File: config.mk
export PLATFORM = asap7
export DESIGN_NAME = mixer_rr
export DESIGN_NICKNAME = d
export VERILOG_FILES = /design/src/rtl/mixer_pkg.sv /design/src/rtl/mixer_rr_arbiter.sv /design/src/rtl/mixer_rr.sv
export SDC_FILE = /design/constraint.sdc
export NUM_CORES = 1
export LEC_CHECK = 0
export ABC_AREA = 0
export BUFFER_PORTS_ARGS = -buffer_cell BUFx2_ASAP7_75t_R
export CORE_MARGIN = 0.75
export CORE_UTILIZATION = 49
export CORNER = BC
export DETAILED_ROUTE_END_ITERATION = 10
export PLACE_DENSITY_LB_ADDON = 0.3
export SYNTH_ARGS = -nofsm -noshare
export SYNTH_HDL_FRONTEND = slang
export SYNTH_SLANG_ARGS = --single-unit
File: constraint.sdc
# times in ps, capacitances in fF
create_clock -name sys_clk -period 400 [get_ports sys_clk]
set_clock_uncertainty 10 [all_clocks]
set_input_delay 0 -clock sys_clk [delete_from_list [all_inputs] [get_ports sys_clk]]
set_output_delay 0 -clock sys_clk [all_outputs]
set_load 1 [all_outputs]
File: src/rtl/mixer_pkg.sv
// Shared definitions for the round-robin frame mixer: FSM states and
// small elaboration-time helpers used to size fields from parameters.
package mixer_pkg;

  typedef enum logic [1:0] {
    IDLE = 2'd0,
    XFER = 2'd1,
    DROP = 2'd2
  } state_t;

  // The end-of-frame marker always rides in the top bit of a word.
  function automatic int eof_bit(input int width);
    return width - 1;
  endfunction

  // Ceiling log2, with clog2(1) = 0.
  function automatic int clog2(input int value);
    int result;
    result = 0;
    for (int v = value - 1; v > 0; v = v >> 1) begin
      result++;
    end
    return result;
  endfunction

endpackage

File: src/rtl/mixer_rr_arbiter.sv
// Combinational rotating priority encoder. In round-robin mode the search
// starts one past the last served port. In fixed mode it always starts at
// port 0, so the lowest requesting index wins.
module mixer_rr_arbiter
  import mixer_pkg::*;
#(
  parameter int NPORT = 5,
  parameter int PW    = clog2(NPORT)
) (
  input  logic [NPORT-1:0] req,
  input  logic [PW-1:0]    ptr,
  input  logic             mode,
  output logic [NPORT-1:0] gnt,
  output logic [PW-1:0]    gnt_idx
);

  logic [PW-1:0] idx;
  logic          found;

  // Walk the ports in priority order and pick the first one requesting.
  always_comb begin
    gnt     = '0;
    gnt_idx = '0;
    found   = 1'b0;
    idx     = '0;
    for (int k = 0; k < NPORT; k++) begin
      if (mode) begin
        idx = PW'(k);
      end else begin
        idx = PW'((int'(ptr) + 1 + k) % NPORT);
      end
      if (!found && req[idx]) begin
        found    = 1'b1;
        gnt[idx] = 1'b1;
        gnt_idx  = idx;
      end
    end
  end

endmodule

File: src/rtl/mixer_rr.sv
// N-input frame mixer. It moves whole frames from NPORT first-word-fall-through
// FIFOs into one output FIFO. Once a port owns the output, it keeps it until
// its EOF word is popped. A frame that runs past MAX_WORDS is closed early with
// a forced EOF, and the remainder of that frame is discarded at the input.
module mixer_rr
  import mixer_pkg::*;
#(
  parameter int               NPORT     = 5,
  parameter int               WIDTH     = 72,
  parameter logic [NPORT-1:0] EN_MASK   = {NPORT{1'b1}},
  parameter int               MODE      = 0,
  parameter int               MAX_WORDS = 190
) (
  input  logic                   sys_clk,
  input  logic                   sys_rst,
  input  logic [NPORT*WIDTH-1:0] port_dout,
  input  logic [NPORT-1:0]       port_empty,
  output logic [NPORT-1:0]       port_rd_en,
  output logic [WIDTH-1:0]       din,
  input  logic                   full,
  output logic                   wr_en,
  output logic [NPORT-1:0]       grant,
  output logic                   trunc_err,
  output logic [31:0]            frame_cnt
);

  localparam int PW      = clog2(NPORT);
  localparam int CW      = clog2(MAX_WORDS + 1);
  localparam int EOF_POS = eof_bit(WIDTH);

  state_t           state;
  logic [NPORT-1:0] req;
  logic [NPORT-1:0] arb_gnt;
  logic [PW-1:0]    arb_idx;
  logic [PW-1:0]    rr_ptr;
  logic [PW-1:0]    gidx;
  logic [CW-1:0]    wcnt;
  logic [WIDTH-1:0] head;
  logic [WIDTH-1:0] trunc_word;
  logic             pop;

  assign req = ~port_empty & EN_MASK;

  mixer_rr_arbiter #(
    .NPORT (NPORT),
    .PW    (PW)
  ) u_arbiter (
    .req     (req),
    .ptr     (rr_ptr),
    .mode    (MODE != 0),
    .gnt     (arb_gnt),
    .gnt_idx (arb_idx)
  );

  // Select the head word of the port that currently owns the output.
  always_comb begin
    head = '0;
    for (int i = 0; i < NPORT; i++) begin
      if (gidx == PW'(i)) begin
        head = port_dout[i*WIDTH +: WIDTH];
      end
    end
    trunc_word          = head;
    trunc_word[EOF_POS] = 1'b1;
  end

  // Pop only from the owner. While draining, ignore back-pressure because
  // nothing is written to the output.
  always_comb begin
    port_rd_en = '0;
    case (state)
      XFER:    port_rd_en = grant & ~port_empty & {NPORT{~full}};
      DROP:    port_rd_en = grant & ~port_empty;
      default: port_rd_en = '0;
    endcase
  end

  assign pop = |port_rd_en;

  // Frame FSM. It owns the grant, the fairness pointer, the word counter, the
  // registered output word, and the frame counter.
  always_ff @(posedge sys_clk or posedge sys_rst) begin
    if (sys_rst) begin
      state     <= IDLE;
      grant     <= '0;
      gidx      <= '0;
      rr_ptr    <= PW'(NPORT - 1);
      wcnt      <= '0;
      din       <= '0;
      wr_en     <= 1'b0;
      trunc_err <= 1'b0;
      frame_cnt <= '0;
    end else begin
      wr_en     <= 1'b0;
      trunc_err <= 1'b0;
      case (state)
        IDLE: begin
          if (|req) begin
            grant <= arb_gnt;
            gidx  <= arb_idx;
            wcnt  <= '0;
            state <= XFER;
          end
        end
        XFER: begin
          if (pop) begin
            din   <= head;
            wr_en <= 1'b1;
            if (wcnt != CW'(MAX_WORDS)) begin
              wcnt <= wcnt + 1'b1;
            end
            if (head[EOF_POS]) begin
              frame_cnt <= frame_cnt + 32'd1;
              grant     <= '0;
              rr_ptr    <= gidx;
              state     <= IDLE;
            end else if (wcnt == CW'(MAX_WORDS - 1)) begin
              din       <= trunc_word;
              trunc_err <= 1'b1;
              frame_cnt <= frame_cnt + 32'd1;
              state     <= DROP;
            end
          end
        end
        DROP: begin
          if (pop && head[EOF_POS]) begin
            grant  <= '0;
            rr_ptr <= gidx;
            state  <= IDLE;
          end
        end
        default: begin
          state <= IDLE;
          grant <= '0;
        end
      endcase
    end
  end

endmodule
# Yosys cells after proc, flatten, opt, wreduce, memory -nomap -nowiden
# Cells that the tools add are included.
# totals
reg_bits,127
input_bits,368
elab_cells,150
# classes
add_sub_neg,7
n_div,5
magnitude_cmp,10
eq_ne,14
muxes,69
bitwise_logic,8
n_reduce_logical,28
# op_table
cell,count
72-bit 2-to-1 mux,7
"32-bit by 4-bit remainder unit with 32-bit output, second input constant",5
"32-bit by 3-bit adder with 32-bit output, second input constant",2
32-bit 2-to-1 mux,2
5-bit 2-to-1 mux,9
"32-bit by 1-bit adder with 32-bit output, second input constant",1
"32-bit by 2-bit adder with 32-bit output, second input constant",1
"32-bit by 4-bit adder with 32-bit output, second input constant",1
3-bit 2-to-1 mux,8
8-bit 2-to-1 mux,3
"3-bit by 4-bit less-than comparator with 1-bit output, second input constant",5
1-bit 2-to-1 mux,20
5-bit bitwise OR,4
8-bit case mux with 2 select lines,1
4-bit AND reduction,4
1-bit binary-select mux with 3-bit select,5
1-bit demux with 3-bit select,5
"3-bit by 1-bit >= comparator with 1-bit output, second input constant",5
5-bit case mux with 3 select lines,1
5-bit bitwise AND,2
1-bit logical AND,10
2-bit 2-to-1 mux,5
"2-bit != test, second input constant",5
5-bit case mux with 2 select lines,1
21 further kinds,29

# Longest topological paths before layout
# Gate-level depths: netlist of the first run.
# logic_depth
depth_word,19
ltp_mapped,10
ltp_nobuf,9

# Hierarchy
# From an unflattened synthesis of the first run, not the netlist that was laid out.
# hier_totals
hier_cells,1069
area_unflattened_um2,137.591
# modules_own_cells
module,n_inst,cells_each,area_per_inst_um2,seq_area_each_um2
mixer_rr,1,925,122.370,48.143
mixer_rr_arbiter,1,144,15.222,0.000

# Least setup slack after synthesis of the first run
# No wires, ideal clock.
# synth_timing
path_type,flip-flop to flip-flop
start,register wcnt[4]
end,register frame_cnt[29]
setup_time_ps,15.2
arrival_ps,274.5
required_ps,374.8
path_slack_ps,100.3
path_stages_with_launch,9
n_path_buf,0
cell_sequence,DFFASRHQNx1 > OR2x2 > OR5x1 > NOR3x1 > AOI221x1 > OR4x1 > OR4x2 > OR5x1 > XNOR2x1
# synth_between
elab_chain_cells,3
# synth_lines
item,line,text
from (decl),mixer_rr.sv:37,logic [CW-1:0] wcnt;
from (signal assigned),mixer_rr.sv:110,wcnt <= wcnt + 1'b1;
8-bit == test,mixer_rr.sv:117,end else if (wcnt == CW'(MAX_WORDS - 1)) begin
2-bit nonzero test (no line),--,
3-bit AND reduction (no line),--,
to (signal assigned),mixer_rr.sv:113,frame_cnt <= frame_cnt + 32'd1;
to (signal assigned),mixer_rr.sv:120,frame_cnt <= frame_cnt + 32'd1;
to (decl),mixer_rr.sv:24,output logic [31:0] frame_cnt
# No other way between the ends.
# A chain may end at the register's enable or synchronous reset.

# Final worst setup path of the first run
# layout_timing
start,register gidx[1]
end,register din[22]
# layout_between
elab_chain_cells,8
elab_cells_between_ends,12
# layout_lines
item,line,text
from (decl),mixer_rr.sv:36,logic [PW-1:0] gidx;
from (signal assigned),mixer_rr.sv:100,gidx <= arb_idx;
3-bit zero test,mixer_rr.sv:59,if (gidx == PW'(i)) begin
72-bit 2-to-1 mux (4 in series),mixer_rr.sv:59,
72-bit 2-to-1 mux (*),mixer_rr.sv:59,
72-bit 2-to-1 mux,mixer_rr.sv:117,
72-bit 2-to-1 mux (*),mixer_rr.sv:112,if (head[EOF_POS]) begin
to (signal assigned),mixer_rr.sv:118,din <= trunc_word;
to (decl),mixer_rr.sv:19,"output logic [WIDTH-1:0] din,"
# Every way passes the cells marked *; elsewhere a longest branch is shown, timed or not.

==> summary.md, run 1 <==
| Metric | Value |
|---|---|
| Minimum clock period | `373 ps` |
| Top_reg_cell synth | `DFFASRHQNx1` |
| Max Slew Vio Count | `29` |
| Worst hold margin | `-12.9 ps` |
| Static Leak | `117 nW` |
| Yosys top cell by area | `DFFASRHQNx1` |
| Post-synthesis instance total | `1010` |
| Arrival time worst endpoint | `420 ps` |
| Crit-path cells | `BUFx3, AND2x2, AND2x2, AO32x1, BUFx2, OR3x1, BUFx2, OA21x2, BUFx2` |
| MaxCap Viol Count | `0` |
| Mean Syn Cell Area | `0.132 µm²` |
| RSZ-0062 raised after global routing | `no` |
| Placement Cell Area | `172 µm²` |
| Largest net degree at the start of global routing | `106` |
| Count of input and output buffers | `483` |
| YS warnings | `1` |
| Count leader, synth | `INVx1` |
| Clk slew on worst S/H paths | `14 ps` |
| Async SR Flop Fraction | `1.00` |
| Crit-path slowest cell | `AND2x2` |
| Routed WL per cell | `2.51 µm` |
| Cells after DPL | `1666` |
| DRT Pass-1 Iters | `5` |
| Failing checks | `negative hold slack, max-slew violations` |
| Die footprint | `324 µm²` |
| Crit-path leading delay family | `simple AND/OR/NAND/NOR gates` |
| Largest cells by area after synthesis | `DFFASRHQNx1 (36%), OA21x2 (6.4%), AO32x1 (5.5%)` |
| P per Cell Area | `20300 nW/µm²` |
| Synth Register Bits | `127` |
| Fmax | `2.68 GHz` |
| CTS buffer count | `17` |
| IO Pins | `484` |
| CP peak stage delay | `58 ps` |
| CP bufs+invs | `4` |
| Final Util | `0.798` |
| Non-Filler Cell Area, Final | `213 µm²` |
| CTS tree | `done` |
| Final setup viols | `0` |
| Drc violations | `0` |
| Final WL | `5410 µm` |
| Final antenna-violating net count | `0` |
| Fraction of layout cells with a size suffix above 1 | `0.617` |
| Hpwl dp | `3380 µm` |
| Starting Density | `0.499` |
| Die width | `18.0 µm` |
| Clk sink count | `127` |
| Top cells by count, synth | `INVx1 (129), DFFASRHQNx1 (127), BUFx2 (84)` |
| Non-Filler Instances | `2161` |
| Critical path type | `flop to flop` |
| Count of cell types in the netlist | `39` |
| Synthesized cell area | `133 µm²` |
| Cell repeated most along the worst path | `BUFx2` |
| Worst Tran Pin Value | `341 ps` |
| Outcome | `finished with violations` |
| Worst-Skew Late Latency | `64 ps` |
| Critical Path Source Type | `flop` |
| Total track usage | `0.177` |
| Peak supply drop | `8.91 mV` |
| Slew margin rel. | `-0.0663` |
| Final Hold Viols | `3` |
| Num rows | `60` |
| Gr ovfl total | `0` |
| Synth-to-layout area growth | `59.8%` |
| First-pass GRT wire length | `7290 µm` |
| Final Wtd Congestion | `0.619` |
| Area of the multi-input gates | `73.1 µm²` |
| CTS root buffer | `BUFx4` |
| DR iter-0 viols | `623` |
| Register area | `48.1 µm²` |
| DR vias/cell | `7.51` |
| Die height | `18.0 µm` |
| Core Region | `267 µm²` |
| Post-CTS Setup Bufs | `0` |
| Setup TNS | `0 ps` |
| H-tree Lvls | `4` |
| HP Class | `primary input to async pin` |
| Max Root-Sink Buffers | `2` |
| Sequential element share of the synthesized area | `0.361` |
| CP endpoint kind | `flop` |
| NumNets Final | `2396` |
| R2R Setup Slk | `27 ps` |
| DR vias | `16.2k` |
| Vias in the first global route | `14.2k` |
| Required time worst endpoint | `447 ps` |
| CP max FO | `52` |
| Final Cycle Share | `0.932` |
| Ant diodes | `0` |
| Fillers | `1088` |
| Post-synth top area share | `0.361` |
| Total power | `4.33 mW` |
[repair_timing]
item / in CTS / in global routing
hold endpoints to repair: 174 / 65
hold buffers: 341 / 122
resized for setup: 0 / 0
[kinds of logic after synthesis]
logic type / count (synthesis) / synth area share
AO/OA/AOI/OAI: 371 / 0.330
XOR/XNOR: 32 / 0.0387
adder cells (fa/ha/maj): 1 / 0.000985
buffers and inverters: 216 / 0.0901
flip-flops: 127 / 0.361
other: 1 / 0.000328
AND/OR/NAND/NOR: 262 / 0.178
[per-stage QoR]
stage	worst slack, ps	hold slack [ps]
6_report	27.2	-12.9
5_1_grt	27.7	0.414
4_1_cts	50.8	-21.6
3_5_place_dp	77.6	19.6
3_3_place_gp	82.6	19.8
2_1_floorplan	59.4	7.87
[flip-flops by register name, summed over array words and instances (netlist names), 2 cells and up]
name       cells
din           72
rr_ptr         3
state          2
wcnt           8
grant          5
frame_cnt     32
gidx           3
[worst paths after layout]
kind / start / endpoint / depth (start not counted)
setup reg to reg: gidx[1]$_DFFE_PP0P_ / din[22]$_DFFE_PP0P_ / 9
hold reg to reg: grant[3]$_DFFE_PP0P_ / grant[3]$_DFFE_PP0P_ / 1
hold / removal: sys_rst / frame_cnt[13]$_DFFE_PP0P_ / 5
setup / recovery: gidx[1]$_DFFE_PP0P_ / din[22]$_DFFE_PP0P_ / 9
max in group asynchronous: sys_rst / grant[4]$_DFFE_PP0P_ / 6
min in group sys_clk: port_dout[65] / din[65]$_DFFE_PP0P_ / 6
[cells in the final DEF (no fill, tap or decap), types with 9 or more instances in the layout]
master / Yosys / routed
OR5x1: 10 / 10
AO221x1: 47 / 47
AO32x1: 63 / 63
OR4x1: 17 / 17
NOR2x1: 15 / 15
AO22x1: 46 / 46
BUFx3: 2 / 12
OAI21x1: 9 / 9
AND3x1: 21 / 21
OA211x2: 11 / 11
OR3x1: 61 / 61
OA21x2: 83 / 83
AND2x2: 82 / 82
AO222x2: 19 / 19
AO21x1: 70 / 69
OR2x2: 33 / 33
TIEHIx1: 1 / 127
XNOR2x2: 26 / 26
DFFASRHQNx1: 127 / 127
BUFx2: 84 / 946
INVx1: 129 / 127
BUFx10: 0 / 16
NAND2x1: 16 / 16
[report_power, final]
part / switching, mW / internal (mW) / leakage (nW) / total (mW)
Combinational: 1.36 / 1.64 / 97.7 / 3.00
Sequential: 0.0896 / 0.708 / 14.6 / 0.798
Clock: 0.257 / 0.269 / 4.59 / 0.526
Total: 1.71 / 2.62 / 117 / 4.33
[worst register-to-register path, stage by stage (launching register included)]
cell,delay (ps)
DFFASRHQNx1,56
BUFx3,33
AND2x2,51
AND2x2,59
AO32x1,84
BUFx2,15
OR3x1,20
BUFx2,14
OA21x2,12
BUFx2,15
[per-layer routing]
| layer | part of all wire | vias up | wire [µm] | global-route usage |
|---|---|---|---|---|
| M1 | - | 5617 | - | - |
| M2 | 0.26 | 8253 | 1410 | 0.371 |
| M3 | 0.48 | 1972 | 2610 | 0.364 |
| M4 | 0.19 | 383 | 1020 | 0.0782 |
| M5 | 0.067 | 2 | 363 | 0.0576 |
| M6 | 0.00018 | 0 | 1 | 0 |
| M7 | 0 | - | 0 | 0 |
[layout make-up]
type	instances	area share
tap	120	0.0164
tie	127	0.0261
timing repair buffer	959	0.329
sequential	127	0.226
multi-input combinational	666	0.343
clock buffer	17	0.0158
inverter	130	0.0270
clock inverter	15	0.0159
Power figures use the tool's default switching activity.
==> inputs of run 2 (changes only) <==
- CTS_BUF_LIST: unset -> BUFx16f_ASAP7_75t_R
==> run 2 against run 1 <==
Hold slack gained 16 ps. First-iteration DRC count shrank 9.6%. Sequential power shrank 0.6%. Maximum frequency grew 0.72%. Non-clock buffer count shrank 164. Die area is the same. The run now ends clean. Design area shrank 4.5%.
==> summary.md, run 2 (synthesis gave the netlist of run 1 again) <==
| Metric | Value |
|---|---|
| H-tree Lvls | `4` |
| CP max FO | `71` |
| Starting Density | `0.499` |
| DRT Pass-1 Iters | `6` |
| Clk sink count | `127` |
| Max Slew Vio Count | `0` |
| Post-CTS Setup Bufs | `0` |
| CTS tree | `done` |
| Top Registers | `din: 72 flops, frame_cnt: 32 flops, wcnt: 8 flops` |
| Switching share of power | `0.385` |
| Die width | `18.0 µm` |
| Largest reg by FF count | `din` |
| Final Hold Viols | `0` |
| Final setup viols | `0` |
| Final Cycle Share | `0.925` |
| Total track usage | `0.175` |
| Worst setup startpoint | `state[1]$_DFFE_PP0P_` |
| Outcome | `completed` |
| Largest net degree at the start of global routing | `106` |
| Die height | `18.0 µm` |
| Cells after DPL | `1666` |
| DR iter-0 viols | `563` |
| CP bufs+invs | `4` |
| Final WL | `4830 µm` |
| Count of input and output buffers | `483` |
| Crit-path leading delay family | `simple AND/OR/NAND/NOR gates` |
| First-pass GRT wire length | `7200 µm` |
| DR vias/cell | `7.46` |
| Commonest non-fill, non-tap cell in the layout | `BUFx2` |
| Net Sw Power | `1.63 mW` |
| Combinational share of power | `0.645` |
| Peak supply drop | `9.11 mV` |
| Max Root-Sink Buffers | `2` |
| Non-Filler Instances | `1997` |
| Worst-Skew Late Latency | `48 ps` |
| Final antenna-violating net count | `0` |
| Commonest cells after routing, fill and taps aside | `BUFx2 (781), INVx1 (127), DFFASRHQNx1 (127), TIEHIx1 (127), OA21x2 (83)` |
| Crit-path cells | `INVx2, OR3x1, AO32x1, AO21x2, BUFx3, OR3x1, BUFx2, OA21x2, BUFx2` |
| Clk slew on worst S/H paths | `11 ps` |
| Final Wtd Congestion | `0.619` |
| Drc violations | `0` |
| Crit-path slowest cell | `DFFASRHQNx1` |
| Fillers | `1282` |
| Vias in the first global route | `14.0k` |
| RSZ-0062 raised after global routing | `no` |
| Synth-to-layout area growth | `52.6%` |
| Worst reg2reg startpoint | `state[1]$_DFFE_PP0P_` |
| Critical Path Source Type | `flop` |
| Worst Tran Pin Value | `281 ps` |
| Setup TNS | `0 ps` |
| Die footprint | `324 µm²` |
| CTS root buffer | `BUFx16f` |
| Required time worst endpoint | `431 ps` |
| Clock power frac | `0.168` |
| NumNets Final | `2232` |
| Ant diodes | `0` |
| IO Pins | `484` |
| Cell-internal power | `2.60 mW` |
| Arrival time worst endpoint | `401 ps` |
| Routed WL per cell | `2.42 µm` |
| DR vias | `14.9k` |
| Hpwl dp | `3380 µm` |
| Max FFs per register | `72` |
| Minimum clock period | `370 ps` |
| Static Leak | `112 nW` |
| MaxCap Viol Count | `0` |
| Fmax | `2.70 GHz` |
| CP peak stage delay | `60 ps` |
| Num rows | `60` |
| Slew margin rel. | `0.121` |
| CP endpoint kind | `flop` |
| Origin of the worst min-delay path | `port_dout[359]` |
| Final Util | `0.762` |
| Gr ovfl total | `0` |
| Critical path type | `flop to flop` |
| Core Region | `267 µm²` |
| HP Class | `primary input to flop` |
| CTS buffer count | `17` |
| P per Cell Area | `20800 nW/µm²` |
| Fraction of layout cells with a size suffix above 1 | `0.583` |
| Reg power frac | `0.188` |
==> run 2: cell types whose count changed in the layout (fill, tap and decap cells not counted) <==
cell	delta
BUFx16f	+18
BUFx4	-1
BUFx10	-16
BUFx2	-165
==> run 2: path summary, 6_finish.rpt <==
check                                       endpoint  slack (ps)  cells past startpoint
min                             state[0]$_DFFE_PP0P_           3                      5
max in group asynchronous      rr_ptr[2]$_DFFE_PP1P_         260                      7
min reg2reg                     grant[3]$_DFFE_PP0P_          32                      1
min in group asynchronous  frame_cnt[21]$_DFFE_PP0P_           9                      6
max                              din[57]$_DFFE_PP0P_          30                      9
max reg2reg                      din[57]$_DFFE_PP0P_          30                      9
==> run 2: power groups by stage <==
stage               sequential [mW]  combinational (mW)  clock (mW)
finish                        0.793                2.72       0.707
global route                  0.801                2.80       0.726
CTS                           0.792                2.65       0.707
detailed placement            0.798                2.27           0
global placement              0.796                2.26           0
floorplan                     0.789                1.87           0
==> run 2: worst register-to-register path, stage delays in order (launching register included) <==
cell and delay (ps):
DFFASRHQNx1 60, INVx2 18, OR3x1 27, AO32x1 27, AO21x2 27, BUFx3 29, OR3x1 126, BUFx2 15
OA21x2 12, BUFx2 15
==> run 2: per-layer routing <==
metal	vias up	routed length [µm]	global-route usage
M2	7602	1330	0.359
M4	291	925	0.0843
M6	0	0	0
M7	-	0	0
M5	0	274	0.0626
M1	5289	-	-
M3	1716	2290	0.355
==> run 2: layout make-up <==
class | instances | area [µm²] | share of cell area
clock buffer | 17 | 5.45 | 0.0268
clock inverter | 15 | 3.38 | 0.0166
inverter | 130 | 5.74 | 0.0283
multi-input combinational | 666 | 73.1 | 0.359
sequential | 127 | 48.1 | 0.237
tap | 120 | 3.50 | 0.0172
tie | 127 | 5.55 | 0.0273
timing repair buffer | 795 | 58.5 | 0.288
==> run 2: through the flow <==
stage / hold WS (ps) / total power, mW / cell area [µm²] / setup WS (ps)
5_1_grt: 1.85 / 4.33 / 203 / 37.1
2_1_floorplan: 7.87 / 2.66 / 139 / 59.4
3_5_place_dp: 19.6 / 3.07 / 172 / 77.6
4_1_cts: 0.313 / 4.15 / 203 / 51.2
6_report: 2.95 / 4.22 / 203 / 29.9
3_3_place_gp: 19.8 / 3.05 / 172 / 82.6
==> run 2: what timing repair did <==
item	4_1_cts	5_1_grt
hold endpoints to repair	127	40
hold buffers	296	2
resized for setup	0	0
==> inputs of run 3 (changes only) <==
- CORE_UTILIZATION: 49 -> 50
- SYNTH_HIERARCHICAL: unset -> 1
- SYNTH_MINIMUM_KEEP_SIZE: unset -> 0
==> run 3 against run 2 <==
Utilization down 1.6 points. Critical path type unchanged. Highest routed layer is now M6. Worst setup slack better by 11 ps. Register-to-register slack better by 11 ps. Synthesized cell count up 5.8%. Maximum frequency up 3.1%. Largest power group unchanged. Largest cell class unchanged. Via count up 3.6%.
==> summary.md, run 3 <==
| Metric | Value |
|---|---|
| Outcome | `completed` |
| CTS tree | `done` |
| YS warnings | `33` |
| Total power | `4.02 mW` |
| Post-synthesis instance total | `1069` |
| DR WL M3 | `2340 µm` |
| DR vias/cell | `7.54` |
| Drc violations | `0` |
| Static Leak | `115 nW` |
| Clk slew on worst S/H paths | `10 ps` |
| Hold_buf cts | `295` |
| Largest net degree at the start of global routing | `80` |
| Fraction of layout cells with a size suffix above 1 | `0.552` |
| Gr ovfl total | `0` |
| Yosys top cell by area | `DFFASRHQNx1` |
| Vias in the first global route | `14.5k` |
| Routed WL per cell | `2.41 µm` |
| Max Root-Sink Buffers | `2` |
| Setup TNS | `0 ps` |
| Required time worst endpoint | `433 ps` |
| Placement Cell Area | `176 µm²` |
| Max layer used | `M6` |
| Peak supply drop | `8.51 mV` |
| Num rows | `61` |
| IO Pins | `484` |
| RSZ-0062 raised after global routing | `no` |
| First-pass GRT wire length | `7440 µm` |
| Minimum clock period | `359 ps` |
| Final Hold Viols | `0` |
| MaxCap Viol Count | `0` |
| Async SR Flop Fraction | `1.00` |
| DR iter-0 viols | `481` |
| Arrival time worst endpoint | `392 ps` |
| Clk sink count | `127` |
| Critical path type | `flop to flop` |
| Fmax | `2.79 GHz` |
| Synthesized cell area | `138 µm²` |
| Top_reg_cell synth | `DFFASRHQNx1` |
| Final WL | `4920 µm` |
| Count of cell types in the netlist | `42` |
| Worst Tran Pin Value | `177 ps` |
| Crit-path slowest cell | `DFFASRHQNx1` |
| Critical Path Source Type | `flop` |
| Max Slew Vio Count | `0` |
| # resized after CTS | `0` |
| Die width | `18.1 µm` |
| Crit-path cells | `BUFx3, AND2x2, AND2x2, AO32x1, BUFx2, OR3x1, BUFx2, OA21x2, BUFx2` |
| Commonest cells after routing, fill and taps aside | `BUFx2 (778), INVx1 (142), DFFASRHQNx1 (127), TIEHIx1 (127), AO32x1 (120)` |
| Largest cells by area after synthesis | `DFFASRHQNx1 (35%), AO32x1 (10%), OA21x2 (6.1%)` |
| NumNets Final | `2279` |
| Sequential element share of the synthesized area | `0.350` |
| Ant diodes | `0` |
| WL M2 | `1370 µm` |
| Final setup viols | `0` |
| Total track usage | `0.179` |
| Starting Density | `0.504` |
| HP Class | `primary input to flop` |
| CTS buffer count | `17` |
| DR vias | `15.4k` |
| Core Region | `273 µm²` |
| Wire length on M4 | `908 µm` |
| Synth-to-layout area growth | `48.0%` |
| Top cells by count, synth | `INVx1 (142), DFFASRHQNx1 (127), AO32x1 (120)` |
| Top Registers | `din: 72 flops, frame_cnt: 32 flops, wcnt: 8 flops` |
| Slew margin rel. | `0.446` |
| Non-Filler Cell Area, Final | `204 µm²` |
| Final Util | `0.746` |
| Die height | `18.1 µm` |
| Final Cycle Share | `0.898` |
| CP max FO | `57` |
| Hpwl dp | `3480 µm` |
| Mean Syn Cell Area | `0.129 µm²` |
| H-tree Lvls | `4` |
| Post-CTS Setup Bufs | `0` |
| P per Cell Area | `19800 nW/µm²` |
| Final antenna-violating net count | `0` |
| Cell repeated most along the worst path | `BUFx2` |
| CP endpoint kind | `flop` |
| Synth Register Bits | `127` |
| Max FFs per register | `72` |
| Count of input and output buffers | `483` |
| CP peak stage delay | `59 ps` |
| Worst-Skew Late Latency | `47 ps` |
| Count leader, synth | `INVx1` |
| Largest reg by FF count | `din` |
| Die footprint | `327 µm²` |
| Final Wtd Congestion | `0.602` |
| Post-synth top area share | `0.350` |
| DRT Pass-1 Iters | `4` |
| CTS root buffer | `BUFx16f` |
| Commonest non-fill, non-tap cell in the layout | `BUFx2` |
[run 3: changes by cell type after synthesis, sizes merged, moves of 12 or more]
cell / previous run / this run
NAND2: 16 / 31
AO221: 47 / 4
OR3: 61 / 81
BUF: 86 / 98
AO32: 63 / 120
INV: 130 / 145
AND3: 21 / 35
OR2: 33 / 10
[run 3: cells by family (layout without fill, tap and decap cells)]
| kind of cell | count (synthesis) | count (layout) | synth area share |
|---|---|---|---|
| xor gates and xnor gates | 32 | 32 | 0.0384 |
| AOI/OAI and AO/OA | 377 | 377 | 0.317 |
| and+or+nand+nor | 288 | 288 | 0.192 |
| buffers and inverters | 243 | 968 | 0.103 |
| other | 2 | 131 | 0.000636 |
| DFF | 127 | 127 | 0.350 |
[run 3: report_power, final]
group / switching [mW] / internal (mW) / leakage, nW / total (mW)
Sequential: 0.107 / 0.743 / 15.2 / 0.850
Clock: 0.234 / 0.401 / 6.18 / 0.635
Combinational: 1.21 / 1.33 / 93.7 / 2.54
Total: 1.55 / 2.47 / 115 / 4.02
[run 3: final timing paths]
check,endpoint,start,cells past startpoint,slack [ps]
min in group asynchronous,frame_cnt[4]$_DFFE_PP0P_,sys_rst,4,3
hold / removal,din[5]$_DFFE_PP0P_,port_dout[293],5,2
max in group asynchronous,din[6]$_DFFE_PP0P_,sys_rst,5,281
setup reg to reg,din[39]$_DFFE_PP0P_,gidx[0]$_DFFE_PP0P_,9,41
hold reg to reg,din[71]$_DFFE_PP0P_,din[71]$_DFFE_PP0P_,1,30
setup / recovery,din[39]$_DFFE_PP0P_,gidx[0]$_DFFE_PP0P_,9,41
[run 3: layer usage]
layer / up-vias / global-route usage
M1: 5475 / -
M6: 0 / 0
M5: 6 / 0.0616
M3: 1747 / 0.368
M7: - / 0
M4: 329 / 0.0833
M2: 7870 / 0.367
[run 3: critical path: cells and delay by family, from the launching register on]
kind	cells	cell delay [ps]
buf+inv	4	93
simple gates	3	127
compound gates	2	48
flops	1	59
[run 3: area by class of cell]
type / instances / area (µm²)
inverter: 145 / 6.46
tap: 122 / 3.56
fill: 1364 / 69.4
clock inverter: 14 / 0.977
sequential: 127 / 48.1
timing repair buffer: 792 / 58.1
clock buffer: 17 / 5.45
tie: 131 / 5.73
multi-input combinational: 697 / 75.2
[run 3: through the flow]
stage / hold slack [ps] / std cells / worst slack, ps
final: 1.82 / 2045 / 41.0
after global routing: 2.16 / 2045 / 35.4
after CTS: 0.131 / 2045 / 52.4
after detailed placement: 26.0 / 1719 / 68.2
after global placement: 26.0 / 1719 / 71.5
after floorplan: 5.43 / 1198 / 59.4
